`config.mk`:
```
export PLATFORM = asap7
export DESIGN_NAME = lcd_read_strobe
export DESIGN_NICKNAME = d
export VERILOG_FILES = /design/src/rtl/lcd_read_strobe.sv
export SDC_FILE = /design/constraint.sdc
export NUM_CORES = 1
export LEC_CHECK = 0
export ABC_CLOCK_PERIOD_IN_PS = 870
export BUFFER_PORTS_ARGS = -buffer_cell BUFx4_ASAP7_75t_R
export CAP_MARGIN = 20
export CORE_MARGIN = 3
export CORE_UTILIZATION = 49
export CORNER = TC
export DETAILED_ROUTE_END_ITERATION = 16
export GPL_TIMING_DRIVEN = 0
export PLACE_DENSITY = 0.67
export SLEW_MARGIN = 15
export SYNTH_ARGS = -nofsm -noshare
export SYNTH_HDL_FRONTEND = slang
export SYNTH_SLANG_ARGS = --single-unit
```
`constraint.sdc`:
```
# times in ps, capacitances in fF
create_clock -name clk -period 870 [get_ports clk]
set_input_delay 174 -clock clk [delete_from_list [all_inputs] [get_ports clk]]
set_output_delay 174 -clock clk [all_outputs]
set_load 1 [all_outputs]
```
`src/rtl/lcd_read_strobe.sv`:
```
`default_nettype none
// ============================================================================
// Module      : lcd_read_strobe
// Description : Read-cycle sequencer for an HD44780-style character LCD.
//               Generates the RS/RW setup, the E strobe, the hold and the
//               enable-cycle gap. It samples the data bus at a fixed point
//               inside E-high. It can optionally repeat status reads until
//               the busy flag (DB7) clears, bounded by a timeout.
// Revision    : 1.0 - initial release
// ----------------------------------------------------------------------------
// Ports
//   clk            in   system clock, rising edge
//   rst_n          in   asynchronous active-low reset
//   i_rd_req       in   single-cycle read request, taken only while o_idle=1
//   i_rd_rs        in   register select for a plain read (ignored when polling)
//   i_poll_busy    in   1 = repeat status reads until BF=0 or timeout
//   i_lcd_db_in    in   [7:0] data bus from the display
//   o_lcd_e        out  enable strobe
//   o_lcd_rw       out  1 while a read cycle is in progress
//   o_lcd_rs       out  register select to the display
//   o_lcd_db_oe    out  write-path bus drive enable, 0 while reading
//   o_rd_data      out  [7:0] last sampled byte
//   o_rd_valid     out  one-cycle pulse, transaction complete
//   o_busy_timeout out  one-cycle pulse with o_rd_valid when a poll timed out
//   o_idle         out  1 when a new request can be accepted
// ============================================================================
module lcd_read_strobe #(
  parameter int T_AS    = 3,      // address setup cycles before E rises
  parameter int T_PW    = 12,     // E-high cycles
  parameter int T_DDR   = 8,      // E-high cycle index at which DB is sampled
  parameter int T_H     = 2,      // hold cycles after E falls
  parameter int T_GAP   = 25,     // gap cycles before the next E rise
  parameter int TIMEOUT = 82000   // poll length limit in cycles
) (
  input  logic       clk,
  input  logic       rst_n,
  input  logic       i_rd_req,
  input  logic       i_rd_rs,
  input  logic       i_poll_busy,
  input  logic [7:0] i_lcd_db_in,
  output logic       o_lcd_e,
  output logic       o_lcd_rw,
  output logic       o_lcd_rs,
  output logic       o_lcd_db_oe,
  output logic [7:0] o_rd_data,
  output logic       o_rd_valid,
  output logic       o_busy_timeout,
  output logic       o_idle
);

  localparam int CW = 17;

  // Phase counter reload values: each phase lasts (reload + 1) cycles.
  localparam logic [CW-1:0] C_AS_M1   = CW'(T_AS - 1);
  localparam logic [CW-1:0] C_PW_M1   = CW'(T_PW - 1);
  localparam logic [CW-1:0] C_H_M1    = CW'(T_H - 1);
  localparam logic [CW-1:0] C_GAP_M1  = CW'(T_GAP - 1);
  // The counter counts down through E-high, so E-high cycle index k
  // corresponds to a counter value of T_PW-1-k.
  localparam logic [CW-1:0] C_DDR_CNT = CW'(T_PW - 1 - T_DDR);
  localparam logic [CW-1:0] C_TIMEOUT = CW'(TIMEOUT);

  typedef enum logic [2:0] {
    S_IDLE   = 3'd0,
    S_SETUP  = 3'd1,
    S_E_HIGH = 3'd2,
    S_HOLD   = 3'd3,
    S_GAP    = 3'd4
  } state_t;

  state_t          r_state;
  logic [CW-1:0]   r_phase_cnt;
  logic [CW-1:0]   r_poll_cnt;
  logic            r_mode;
  logic            r_lcd_e;
  logic            r_lcd_rw;
  logic            r_lcd_rs;
  logic            r_lcd_db_oe;
  logic [7:0]      r_rd_data;
  logic            r_rd_valid;
  logic            r_busy_timeout;
  logic            r_idle;

  // Another status read is needed while polling, the display still reports
  // busy, and the poll has not yet run out of time.
  logic            w_repoll;
  assign w_repoll = r_mode && r_rd_data[7] && (r_poll_cnt < C_TIMEOUT);

  always_ff @(posedge clk or negedge rst_n) begin
    if (!rst_n) begin
      r_state        <= S_IDLE;
      r_phase_cnt    <= '0;
      r_poll_cnt     <= '0;
      r_mode         <= 1'b0;
      r_lcd_e        <= 1'b0;
      r_lcd_rw       <= 1'b0;
      r_lcd_rs       <= 1'b0;
      r_lcd_db_oe    <= 1'b1;
      r_rd_data      <= 8'h00;
      r_rd_valid     <= 1'b0;
      r_busy_timeout <= 1'b0;
      r_idle         <= 1'b1;
    end else begin
      r_rd_valid     <= 1'b0;
      r_busy_timeout <= 1'b0;

      // Poll counter runs for the whole transaction and saturates.
      if (r_state != S_IDLE && r_poll_cnt < C_TIMEOUT) begin
        r_poll_cnt <= r_poll_cnt + 17'd1;
      end

      case (r_state)
        S_IDLE: begin
          if (i_rd_req) begin
            r_state     <= S_SETUP;
            r_phase_cnt <= C_AS_M1;
            r_poll_cnt  <= '0;
            r_mode      <= i_poll_busy;
            // Busy polling always reads the status register.
            r_lcd_rs    <= i_poll_busy ? 1'b0 : i_rd_rs;
            r_lcd_rw    <= 1'b1;
            r_lcd_db_oe <= 1'b0;
            r_idle      <= 1'b0;
          end
        end

        S_SETUP: begin
          if (r_phase_cnt == '0) begin
            r_state     <= S_E_HIGH;
            r_lcd_e     <= 1'b1;
            r_phase_cnt <= C_PW_M1;
          end else begin
            r_phase_cnt <= r_phase_cnt - 17'd1;
          end
        end

        S_E_HIGH: begin
          if (r_phase_cnt == C_DDR_CNT) begin
            r_rd_data <= i_lcd_db_in;
          end
          if (r_phase_cnt == '0) begin
            r_state     <= S_HOLD;
            r_lcd_e     <= 1'b0;
            r_phase_cnt <= C_H_M1;
          end else begin
            r_phase_cnt <= r_phase_cnt - 17'd1;
          end
        end

        S_HOLD: begin
          if (r_phase_cnt == '0) begin
            r_state     <= S_GAP;
            r_phase_cnt <= C_GAP_M1;
          end else begin
            r_phase_cnt <= r_phase_cnt - 17'd1;
          end
        end

        S_GAP: begin
          if (r_phase_cnt == '0) begin
            if (w_repoll) begin
              r_state     <= S_SETUP;
              r_phase_cnt <= C_AS_M1;
              r_lcd_rs    <= 1'b0;
            end else begin
              r_state        <= S_IDLE;
              r_rd_valid     <= 1'b1;
              // Still busy at the exit decision means the poll timed out.
              r_busy_timeout <= r_mode && r_rd_data[7];
              r_lcd_rw       <= 1'b0;
              r_lcd_db_oe    <= 1'b1;
              r_idle         <= 1'b1;
            end
          end else begin
            r_phase_cnt <= r_phase_cnt - 17'd1;
          end
        end

        default: begin
          r_state <= S_IDLE;
        end
      endcase
    end
  end

  assign o_lcd_e        = r_lcd_e;
  assign o_lcd_rw       = r_lcd_rw;
  assign o_lcd_rs       = r_lcd_rs;
  assign o_lcd_db_oe    = r_lcd_db_oe;
  assign o_rd_data      = r_rd_data;
  assign o_rd_valid     = r_rd_valid;
  assign o_busy_timeout = r_busy_timeout;
  assign o_idle         = r_idle;

endmodule
`default_nettype wire

```
### Word-level counts from Yosys, hierarchy flattened

Cells that the tools add are included.
W data, S select, Z words.

* word-level logic and storage cells: 82
* output and inout bits: 15
* bits in registers: 52
* bits of input ports: 13

* equality and inequality tests: 13
* multiplexer cells: 39
* magnitude comparators: 1
* add/sub/neg operators: 2
* reduce and logical (&&, ||, !) cells: 16

Operators by type and width (count)
* $mux W17: 9
* $pmux W17 S5: 1
* $mux W1: 19
* $add A17 B1 Y17 const B: 1
* $eq A17 B2 Y1 const B: 1
* $logic_not A17 Y1: 1
* $lt A17 B17 Y1 const B: 1
* $sub A17 B1 Y17 const B: 1
* $mux W3: 5
* $pmux W3 S5: 1
* $ne A2 B2 Y1 const B: 7
* $pmux W1 S2: 4
* $reduce_and A4 Y1: 2
* $eq A3 B2 Y1 const B: 2
* $reduce_and A3 Y1: 2
* $reduce_and A5 Y1: 1
* $reduce_bool A5 Y1: 1
* $reduce_and A2 Y1: 2
* $reduce_bool A2 Y1: 2
* $eq A3 B1 Y1 const B: 1
* $eq A3 B3 Y1 const B: 1
* $logic_and A1 B1 Y1: 3
* $logic_not A3 Y1: 1
* $ne A3 B3 Y1 const B: 1
* $reduce_bool A3 Y1: 1

### Logic depth before layout (Yosys ltp)

Gate-level depths: netlist (run 1).

* depth after elaboration: 5
* mapped depth: 8
* mapped depth without buffers: 6

### Worst setup path after synthesis (run 1)

Ideal clock, no wire load.

* path kind: in2reg
* from: input port i_rd_req
* to: register r_phase_cnt[10]
* library setup time: 19.7 ps
* data required time: 850.3 ps
* arrival time: 320.7 ps
* cell stages on the path: 5
* path buffers: 1
* path slack: 529.6 ps
* cell sequence: OR3x1 -> OAI21x1 -> AO211x2 -> BUFx2 -> OA211x2

* cells in the longest elaborated chain, start to end: 2

RTL lines
* start: declaration: line 37 `input logic i_rd_req,`
* $ne A2 B2 Y1 (no source line)
* $reduce_and A3 Y1 (no source line)
* end signal: assignment: line 133 `r_phase_cnt <= r_phase_cnt - 17'd1;`
* end signal: assignment: line 146 `r_phase_cnt <= r_phase_cnt - 17'd1;`
* end signal: assignment: line 155 `r_phase_cnt <= r_phase_cnt - 17'd1;`
* end: declaration: line 72 `logic [CW-1:0] r_phase_cnt;`

Every way passes these cells.
A chain may end at the register's enable or synchronous reset.

==> impl_metrics.ini, run 1 <==
[place]
io_buffers = 27
hpwl_um = 617
place_congestion = 0.547

[sta]
min_period_over_period_pct = 42.6
rsz0062_at_grt = false
worstMarginPinSlew_ps = 142
setup_viol = 0
slew_violations = 0
hold_violations = 0
fin_worst_skew_ps = 7.87
fmax_mhz = 2700
period_needed_ps = 371
slew_headroom_pct = 55.6
setup-tns-final_ps = 0

[worst_setup_path]
cp.required_ps = 696
path_class = register to output pin
end_kind = output pin
start_kind = register
r2r_end = r_poll_cnt[15]
arrival_ps = 197
rr_worst_depth = 6
rrSetupSlack_ps = 506
reg2reg_from = r_poll_cnt[7]
critPathMaxFanout = 3

[clock_network]
cts_resized = 0
cts_tree = built
clkSlewWorstSetupHoldPaths_ps = 50
cts_made_buffers = 5
post-cts-setup-buffers = 0
clockBufferDepth = 2
cts_num_sinks = 52
clk_latency_ps = 62
root_buffer = BUFx2
cts-hold-fix-buffers = 0
h-tree-depth = 2

[flow_run]
drv_cap = 0

[yosys]
synth_cell_type_count = 30
synthArstFlopShare_pct = 100
yosysWarnings = 1
ys_seq_area_share_pct = 45.2
synthCells = 310
syn_area_um2 = 43.6
avgSynthCellArea_um2 = 0.141
ys_ff_latch = 52
synth_flop_cell = DFFASRHQNx1

[routing]
drcViolationCount = 0
m3_length_um = 377
wirelength_um = 810
postRouteAntennaNets = 0
drtIter0Drc = 35
wl_m4_um = 91
drt-wirelength-per-cell_um = 1.75
firstDrtPassIters = 4
num_vias = 3058
m2Wirelength_um = 325
vias_per_cell = 6.59

[hold_path]
holdPathStages = 1
min_path_type = register to register
worstHoldStart = r_phase_cnt[16]
holdPathEnd = r_phase_cnt[16]

[cells_and_area]
drive_gt1_share_pct = 25.3
syn2layout_area_growth_pct = 17.5
utilization_pct = 59.3
final_nets = 408
antenna_cells = 0

[global_routing]
grt_pass1_wl_um = 1340
m2_usage_pct = 9.03
top_usage_layer = M2
grt-ovfl-total = 0
grt_pass1_vias = 2747
grt_usage_pct = 4.08
grt_use_m4_pct = 2.39
grt_max_degree = 53
use_m3_pct = 7.59

[floorplanning]
num_rows = 34
fp.dieW_um = 15.4
die_h_um = 15.4
dieArea_um2 = 238
core-area_um2 = 86.3
ios = 28
start_util_pct = 50.5

[run_status]
status = finished clean

[power_and_ir_drop]
power.density_mw_per_mm2 = 5570
ir_drop_uv = 1720
power_leakage_nw = 37.9
[synthesized netlist by cell type (3+ instances only)]
master	instances	share of area, %
XNOR2x2	4	1.5
OR3x1	17	3.4
AOI211x1	3	1.2
OR4x1	9	2.1
AND3x1	34	6.8
OA21x2	10	2.3
AO21x1	26	5.2
AND4x1	9	2.1
AND2x2	19	3.8
NOR2x1	11	2.2
AO221x1	4	1.3
NAND2x1	12	2.4
BUFx2	8	1.3
INVx1	41	4.1
OAI21x1	11	2.9
OR2x2	5	1.0
OR5x1	3	0.80
DFFASRHQNx1	52	45
XOR2x2	7	2.6
OA211x2	4	1.1
AO32x1	4	1.1
AOI21x1	6	1.6
[metal layers]
layer  vias up  share of wire, %
M5           0               1.9
M4          18                11
M7           -                 0
M2        1722                40
M1        1191                 -
M3         127                47
M6           0                 0
[sequential cells by signal, summed over array words and instances, names as in the netlist]
signal / flops
o_idle: 1
o_lcd_e: 1
r_state: 3
o_lcd_rw: 1
r_phase_cnt: 17
o_rd_valid: 1
o_lcd_rs: 1
o_busy_timeout: 1
r_poll_cnt: 17
r_mode: 1
o_rd_data: 8
[layout by cell type, fill, tap and decap left out, drive strengths merged, types with 2 or more instances in the layout]
cell	n
DFFASRHQN	52
TIEHI	52
INV	44
BUF	43
AND3	34
AO21	26
AND2	20
OR3	17
NAND2	12
NOR2	11
OAI21	11
OA21	10
AND4	9
OR4	9
XOR2	7
AOI21	6
OR2	5
AO32	4
XNOR2	4
OA211	4
AO221	4
AOI211	3
OR5	3
OA31	2
NOR3	2
[worst max path at each step]
| stage | slack, ps | depth (start not counted) | start | endpoint |
|---|---|---|---|---|
| final | 499 | 3 | o_idle | o_lcd_db_oe |
| after global routing | 489 | 3 | o_idle | o_lcd_db_oe |
| after CTS | 496 | 3 | o_idle | o_lcd_db_oe |
| after detailed placement | 481 | 6 | i_rd_req | r_phase_cnt[14] |
| after global placement | 480 | 6 | i_rd_req | r_phase_cnt[9] |
| after floorplan | 530 | 5 | i_rd_req | r_phase_cnt[10] |
[kinds of logic (layout without fill, tap and decap cells)]
group	after synthesis	count (layout)	synth area share, %
compound gates	72	72	18.7
xor+xnor	11	11	4.05
buf+inv	52	87	6.19
flops	52	52	45.2
other cells	1	52	0.100
simple gates	122	122	25.8
[final cells by class]
class | instances | area (um2)
Timing Repair Buffer | 27 | 2.76
Buffer | 11 | 0.904
Inverter | 41 | 1.79
Sequential cell | 52 | 19.7
Tap cell | 68 | 1.98
Clock inverter | 3 | 0.277
Multi-Input combinational cell | 205 | 21.1
Tie cell | 52 | 2.27
Clock buffer | 5 | 0.365
Fill cell | 495 | 35.1
[worst max-delay path: stages (launching register included)]
cell	delay [ps]
DFFASRHQNx1	77
INVx1	18
BUFx2	20
BUFx4	22
[metrics by stage]
| step | instance area, um2 | setup slack [ps] | cells | power (mW) | hold slack (ps) |
|---|---|---|---|---|---|
| 3_3_place_gp | 50.5 | 480 | 456 | 0.253 | 54.2 |
| 5_1_grt | 51.2 | 489 | 464 | 0.298 | 55.7 |
| 6_report | 51.2 | 499 | 464 | 0.285 | 53.6 |
| 2_1_floorplan | 45.8 | 530 | 361 | 0.229 | 52.6 |
| 4_1_cts | 51.2 | 496 | 464 | 0.286 | 53.5 |
| 3_5_place_dp | 50.5 | 481 | 456 | 0.255 | 55.2 |
[report_power, final]
group | total, mW | switching [mW] | internal [mW]
registers | 0.105 | 0.0222 | 0.0828
clock network | 0.0326 | 0.0247 | 0.00789
logic | 0.148 | 0.0711 | 0.0766
Note: power is estimated with default switching activity, not from simulation.
==> inputs of run 2 (changes only) <==
ABC_AREA = 1   (was default)
ABC_CLOCK_PERIOD_IN_PS = 350   (was 870)
clock period = 350 ps   (was 870 ps; I/O delays follow)
==> run 2 against run 1 <==
Compared with the run above: clock-buffer cell count grew 3; largest cell class unchanged; clock skew shrank 1.8 ps; total power fell by 24%; worst hold slack worse by 30 ps; clock power increased to 2.5 times the previous value; non-clock buffer count is 2 higher; final cell count increased by 8.2%; sequential power up 15%; die area rose by 4.5%; core utilization increased by 0.57 points; first-iteration DRC count up 29%.
==> impl_metrics.ini, run 2 <==
[clock_network]
cts_num_sinks = 52
cts_tree = built
cts_resized = 0
clkSlewWorstSetupHoldPaths_ps = 45
h-tree-depth = 2
clk_latency_ps = 58
cts_made_buffers = 5
root_buffer = BUFx2
clockBufferDepth = 2
cts-hold-fix-buffers = 0

[power_and_ir_drop]
seqPwrFrac_pct = 56.0
ir_drop_uv = 1580
power_leakage_nw = 48.2
power.density_mw_per_mm2 = 3930
swShare_pct = 28.7
p_clk_share_pct = 38.3
intPower_uw = 154
pwr-share-comb_pct = 5.7
p_switching_uw = 62.0

[place]
place_congestion = 0.506
io_buffers = 27
hpwl_um = 626
place_ws_ps = 3.36
place_area_um2 = 53.9

[floorplanning]
core-area_um2 = 91.9
dieArea_um2 = 249
fp.dieW_um = 15.8
num_rows = 35
ios = 28
start_util_pct = 51.0
die_h_um = 15.8

[sta]
hold_violations = 0
worstMarginPinSlew_ps = 134
period_needed_ps = 324
setup_ws_ps = 26.3
slew_headroom_pct = 58.2
hold-worst-slack_ps = 23.2
setup_viol = 0
min_period_over_period_pct = 92.5
slew_violations = 0
rsz0062_at_grt = false
fmax_mhz = 3090
fin_worst_skew_ps = 6.08
setup-tns-final_ps = 0

[global_routing]
top_usage_layer = M3
grt_usage_pct = 4.05
m2_usage_pct = 8.24
grt_pass1_vias = 2880
grt_max_degree = 53
use_m3_pct = 8.66
grt-ovfl-total = 0
grt_pass1_wl_um = 1340
grt_use_m4_pct = 1.26

[yosys]
yosysWarnings = 1
ys_ff_latch = 52
synth_top_area_share_pct = 42.1
syn_area_um2 = 46.8
synthCells = 341
synth.most_common_cell = INVx1
synth_top_cells_by_area = DFFASRHQNx1 (42%), OAI21x1 (8.2%), NAND2x1 (6.9%)
ys_seq_area_share_pct = 42.1
synthArstFlopShare_pct = 100
synth_cell_type_count = 36
avgSynthCellArea_um2 = 0.137
synth_flop_cell = DFFASRHQNx1
yosys.area.top_type = DFFASRHQNx1
ys_top_cells_by_count = INVx1 (64), DFFASRHQNx1 (52), NAND2x1 (37)

[hold_path]
min_path_type = input pin to register

[worst_setup_path]
cp.required_ps = 388
cp_slowest_cell = DFFASRHQNx1
path_cells = NAND2x2 > NOR2x2 > NAND3x2 > NOR3x2 > BUFx3 > OAI21x1 > NOR2x1 > OAI21x1
start_kind = register
arrival_ps = 362
path_class = register to register
end_kind = register
critPathMaxFanout = 10
critPathMostFrequentCell = OAI21x1
slowest_delay_ps = 87

[routing]
firstDrtPassIters = 4
drcViolationCount = 0
wirelength_um = 802
drtIter0Drc = 45
vias_per_cell = 5.91
drt-wirelength-per-cell_um = 1.60
postRouteAntennaNets = 0
num_vias = 2967

[cells_and_area]
n_fill_cell = 512
final_cell_mix = INVx1 (64), DFFASRHQNx1 (52), TIEHIx1 (52), NAND2x1 (37), OAI21x1 (33)
final_area_um2 = 55.0
drive_gt1_share_pct = 22.2
layout_commonest_cell = INVx1
final_nets = 444
syn2layout_area_growth_pct = 17.5
antenna_cells = 0

[flow_run]
drv_cap = 0

[run_status]
status = finished clean
==> run 2: power groups by stage <==
stage	clock network, mW	registers, mW	logic, mW
after floorplan	0	0.126	0.00495
after global placement	0	0.126	0.0122
after detailed placement	0	0.126	0.0122
after CTS	0.0852	0.121	0.0122
after global routing	0.0901	0.121	0.0134
final	0.0829	0.121	0.0123
==> run 2: path summary, 6_finish.rpt <==
check / to / cells after the start / start / slack [ps]
min reg2reg: o_idle / 1 / o_idle / 54
max in group asynchronous: o_idle / 1 / rst_n / 253
min in group asynchronous: r_poll_cnt[12] / 1 / rst_n / 25
min: r_poll_cnt[15] / 2 / i_rd_req / 23
max: o_idle / 8 / r_phase_cnt[4] / 26
max reg2reg: o_idle / 8 / r_phase_cnt[4] / 26
==> run 2: what timing repair did <==
| action | in CTS | in global routing |
|---|---|---|
| pin swaps | 0 | 1 |
| endpoints found under the hold margin | 0 | 0 |
| endpoints found under the setup margin | 1 | 7 |
| setup buffers | 1 | 4 |
==> run 2: cell families after synthesis <==
group	after synthesis	share of synthesized area (%)
and+or+nand+nor	123	27.2
AOI/OAI and AO/OA	83	20.1
buffers and inverters	75	8.16
DFF	52	42.1
xor gates and xnor gates	7	2.40
other	1	0.0934
==> run 2: area by class of cell <==
cell class              count  area (um2)  area share (%)
inverters                  67        3.03            5.51
multi-input cells         213        23.3            42.3
plain buffers               8       0.787            1.43
clock buffers               8       0.685            1.25
repair buffers             32        3.25            5.91
tie cells                  52        2.27            4.13
well taps                  70        2.04            3.71
flip-flops and latches     52        19.7            35.8
==> run 2: per-stage QoR <==
stage,std cells,total power [mW],utilization (%)
after detailed placement,489,0.138,58.6
after global routing,502,0.224,59.9
after floorplan,392,0.131,-
after CTS,498,0.218,59.5
after global placement,489,0.138,58.6
final,502,0.216,59.9
==> run 2: per-layer routing <==
metal	up-vias	routed length, um
M7	-	0
M2	1620	283
M6	0	0
M5	2	43
M1	1208	-
M3	101	425
M4	36	50
==> run 2: worst max-delay path, delay by kind of cell (launching register included) <==
| family | cells | cell delay, ps |
|---|---|---|
| AND/OR/NAND/NOR | 5 | 145 |
| flip-flops | 1 | 87 |
| AO/OA/AOI/OAI | 2 | 38 |
| buffers and inverters | 1 | 31 |
==> inputs of run 3 (changes only) <==
CORE_MARGIN = 2   (was 3)
==> run 3 against run 2 <==
Compared with the run above: global-route usage rose by 1.1 points; critical endpoint unchanged; die area shrank 24%; non-clock buffer count up 2; critical path type unchanged; sequential power hardly changed.
==> impl_metrics.ini, run 3 (synthesis results as in run 2) <==
[routing]
drcViolationCount = 0
num_vias = 3040
drt-wirelength-per-cell_um = 1.56
wl_m4_um = 42
drtIter0Drc = 71
m3_length_um = 420
vias_per_cell = 6.03
m2Wirelength_um = 295
wirelength_um = 787
firstDrtPassIters = 3
postRouteAntennaNets = 0

[global_routing]
grt_max_degree = 53
grt_usage_pct = 5.12
grt_pass1_vias = 2875
grt_pass1_wl_um = 1320
grt-ovfl-total = 0

[sta]
worstMarginPinSlew_ps = 126
slew_violations = 0
hold_violations = 0
slew_headroom_pct = 60.7
setup_viol = 0
period_needed_ps = 327
setup-tns-final_ps = 0
rsz0062_at_grt = false
min_period_over_period_pct = 93.5
fmax_mhz = 3060
fin_worst_skew_ps = 6.96

[clock_network]
root_buffer = BUFx2
cts_resized = 0
cts_num_sinks = 52
h-tree-depth = 2
cts_made_buffers = 5
clk_latency_ps = 59
cts_tree = built
clkSlewWorstSetupHoldPaths_ps = 45
clockBufferDepth = 2

[hold_path]
min_path_type = input pin to register
holdPathStages = 2
worstHoldStart = i_rd_req

[place]
place_area_um2 = 53.9
io_buffers = 27
place_congestion = 0.531
hpwl_um = 590

[worst_setup_path]
critPathMostFrequentCell = OAI21x1
path_class = register to register
slowest_delay_ps = 86
reg2reg_from = r_phase_cnt[3]
startpoint = r_phase_cnt[3]
start_kind = register
end_kind = register
cp_slowest_cell = DFFASRHQNx1
arrival_ps = 365
path_cells = NAND2x2 > NOR2x2 > NAND3x2 > NOR3x2 > BUFx3 > OAI21x1 > NOR2x1 > OAI21x1
rr_worst_depth = 8
critPathMaxFanout = 10
cp.required_ps = 388

[cells_and_area]
final_cell_mix = INVx1 (64), DFFASRHQNx1 (52), TIEHIx1 (52), NAND2x1 (37), OAI21x1 (33)
final_area_um2 = 55.3
n_fill_cell = 526
syn2layout_area_growth_pct = 18.1
layout_commonest_cell = INVx1
final_nets = 446
antenna_cells = 0
drive_gt1_share_pct = 22.6

[floorplanning]
dieArea_um2 = 190
fp.dieW_um = 13.8
start_util_pct = 51.0
core-area_um2 = 91.9
die_h_um = 13.8
ios = 28
num_rows = 35

[flow_run]
drv_cap = 0

[power_and_ir_drop]
power_leakage_nw = 48.8
ir_drop_uv = 1470
power.density_mw_per_mm2 = 4050

[run_status]
status = finished clean
## run 3: changes by cell type in the layout (fill, tap and decap cells not counted)
| cell | previous run | this run |
|---|---|---|
| BUFx8 | 1 | 2 |
| INVx3 | 0 | 1 |
| BUFx2 | 9 | 7 |
| BUFx3 | 8 | 10 |
## run 3: worst max-delay path: cells and delay by family (launching register included)
family / cells / cell delay [ps]
buf+inv: 1 / 32
compound gates: 2 / 38
flops: 1 / 86
simple gates: 5 / 148
## run 3: routing by layer
| layer | vias to the layer above | share of wire (%) | track usage, % |
|---|---|---|---|
| M1 | 1211 | - | - |
| M2 | 1700 | 37 | 10.6 |
| M3 | 96 | 53 | 11.1 |
| M4 | 33 | 5.3 | 1.39 |
| M5 | 0 | 3.7 | 1.64 |
| M6 | 0 | 0 | 0 |
| M7 | - | 0 | 0 |
## run 3: timing repair
item | 4_1_cts | 5_1_grt
setup buffers | 0 | 7
setup endpoints to repair | 0 | 7
hold buffers | 0 | 0
## run 3: cell type report
class / count / area (um2) / share of cell area, %
plain buffers: 8 / 0.787 / 1.42
tie cells: 52 / 2.27 / 4.11
repair buffers: 34 / 3.43 / 6.19
inverters: 67 / 3.03 / 5.48
clock buffers: 7 / 0.714 / 1.29
well taps: 70 / 2.04 / 3.69
clock inverters: 1 / 0.0729 / 0.132
flip-flops and latches: 52 / 19.7 / 35.6
multi-input cells: 213 / 23.3 / 42.0
## run 3: worst paths after layout
check / end / slack [ps]
worst max-delay path: o_idle / 23
worst min-delay path: r_poll_cnt[15] / 23
worst max register to register: o_idle / 23
worst min register to register: o_lcd_rw / 56
max in group asynchronous: o_idle / 255
min in group asynchronous: r_poll_cnt[5] / 29
## run 3: power by group
part	internal, mW	total [mW]	switching, mW
logic	0.00337	0.0123	0.00893
clock network	0.0350	0.0906	0.0555
registers	0.121	0.121	0
total	0.159	0.224	0.0645
## run 3: metrics by stage
stage | power [mW] | std cells | util, % | hold slack, ps | setup WS, ps
final | 0.224 | 504 | 60.2 | 22.7 | 22.9
after global routing | 0.232 | 504 | 60.2 | 19.1 | 8.10
after CTS | 0.226 | 497 | 59.5 | 21.3 | 0.894
after detailed placement | 0.138 | 489 | 58.6 | 58.2 | 6.15
after global placement | 0.138 | 489 | 58.6 | 58.2 | 5.02
after floorplan | 0.131 | 392 | - | 43.3 | 36.5
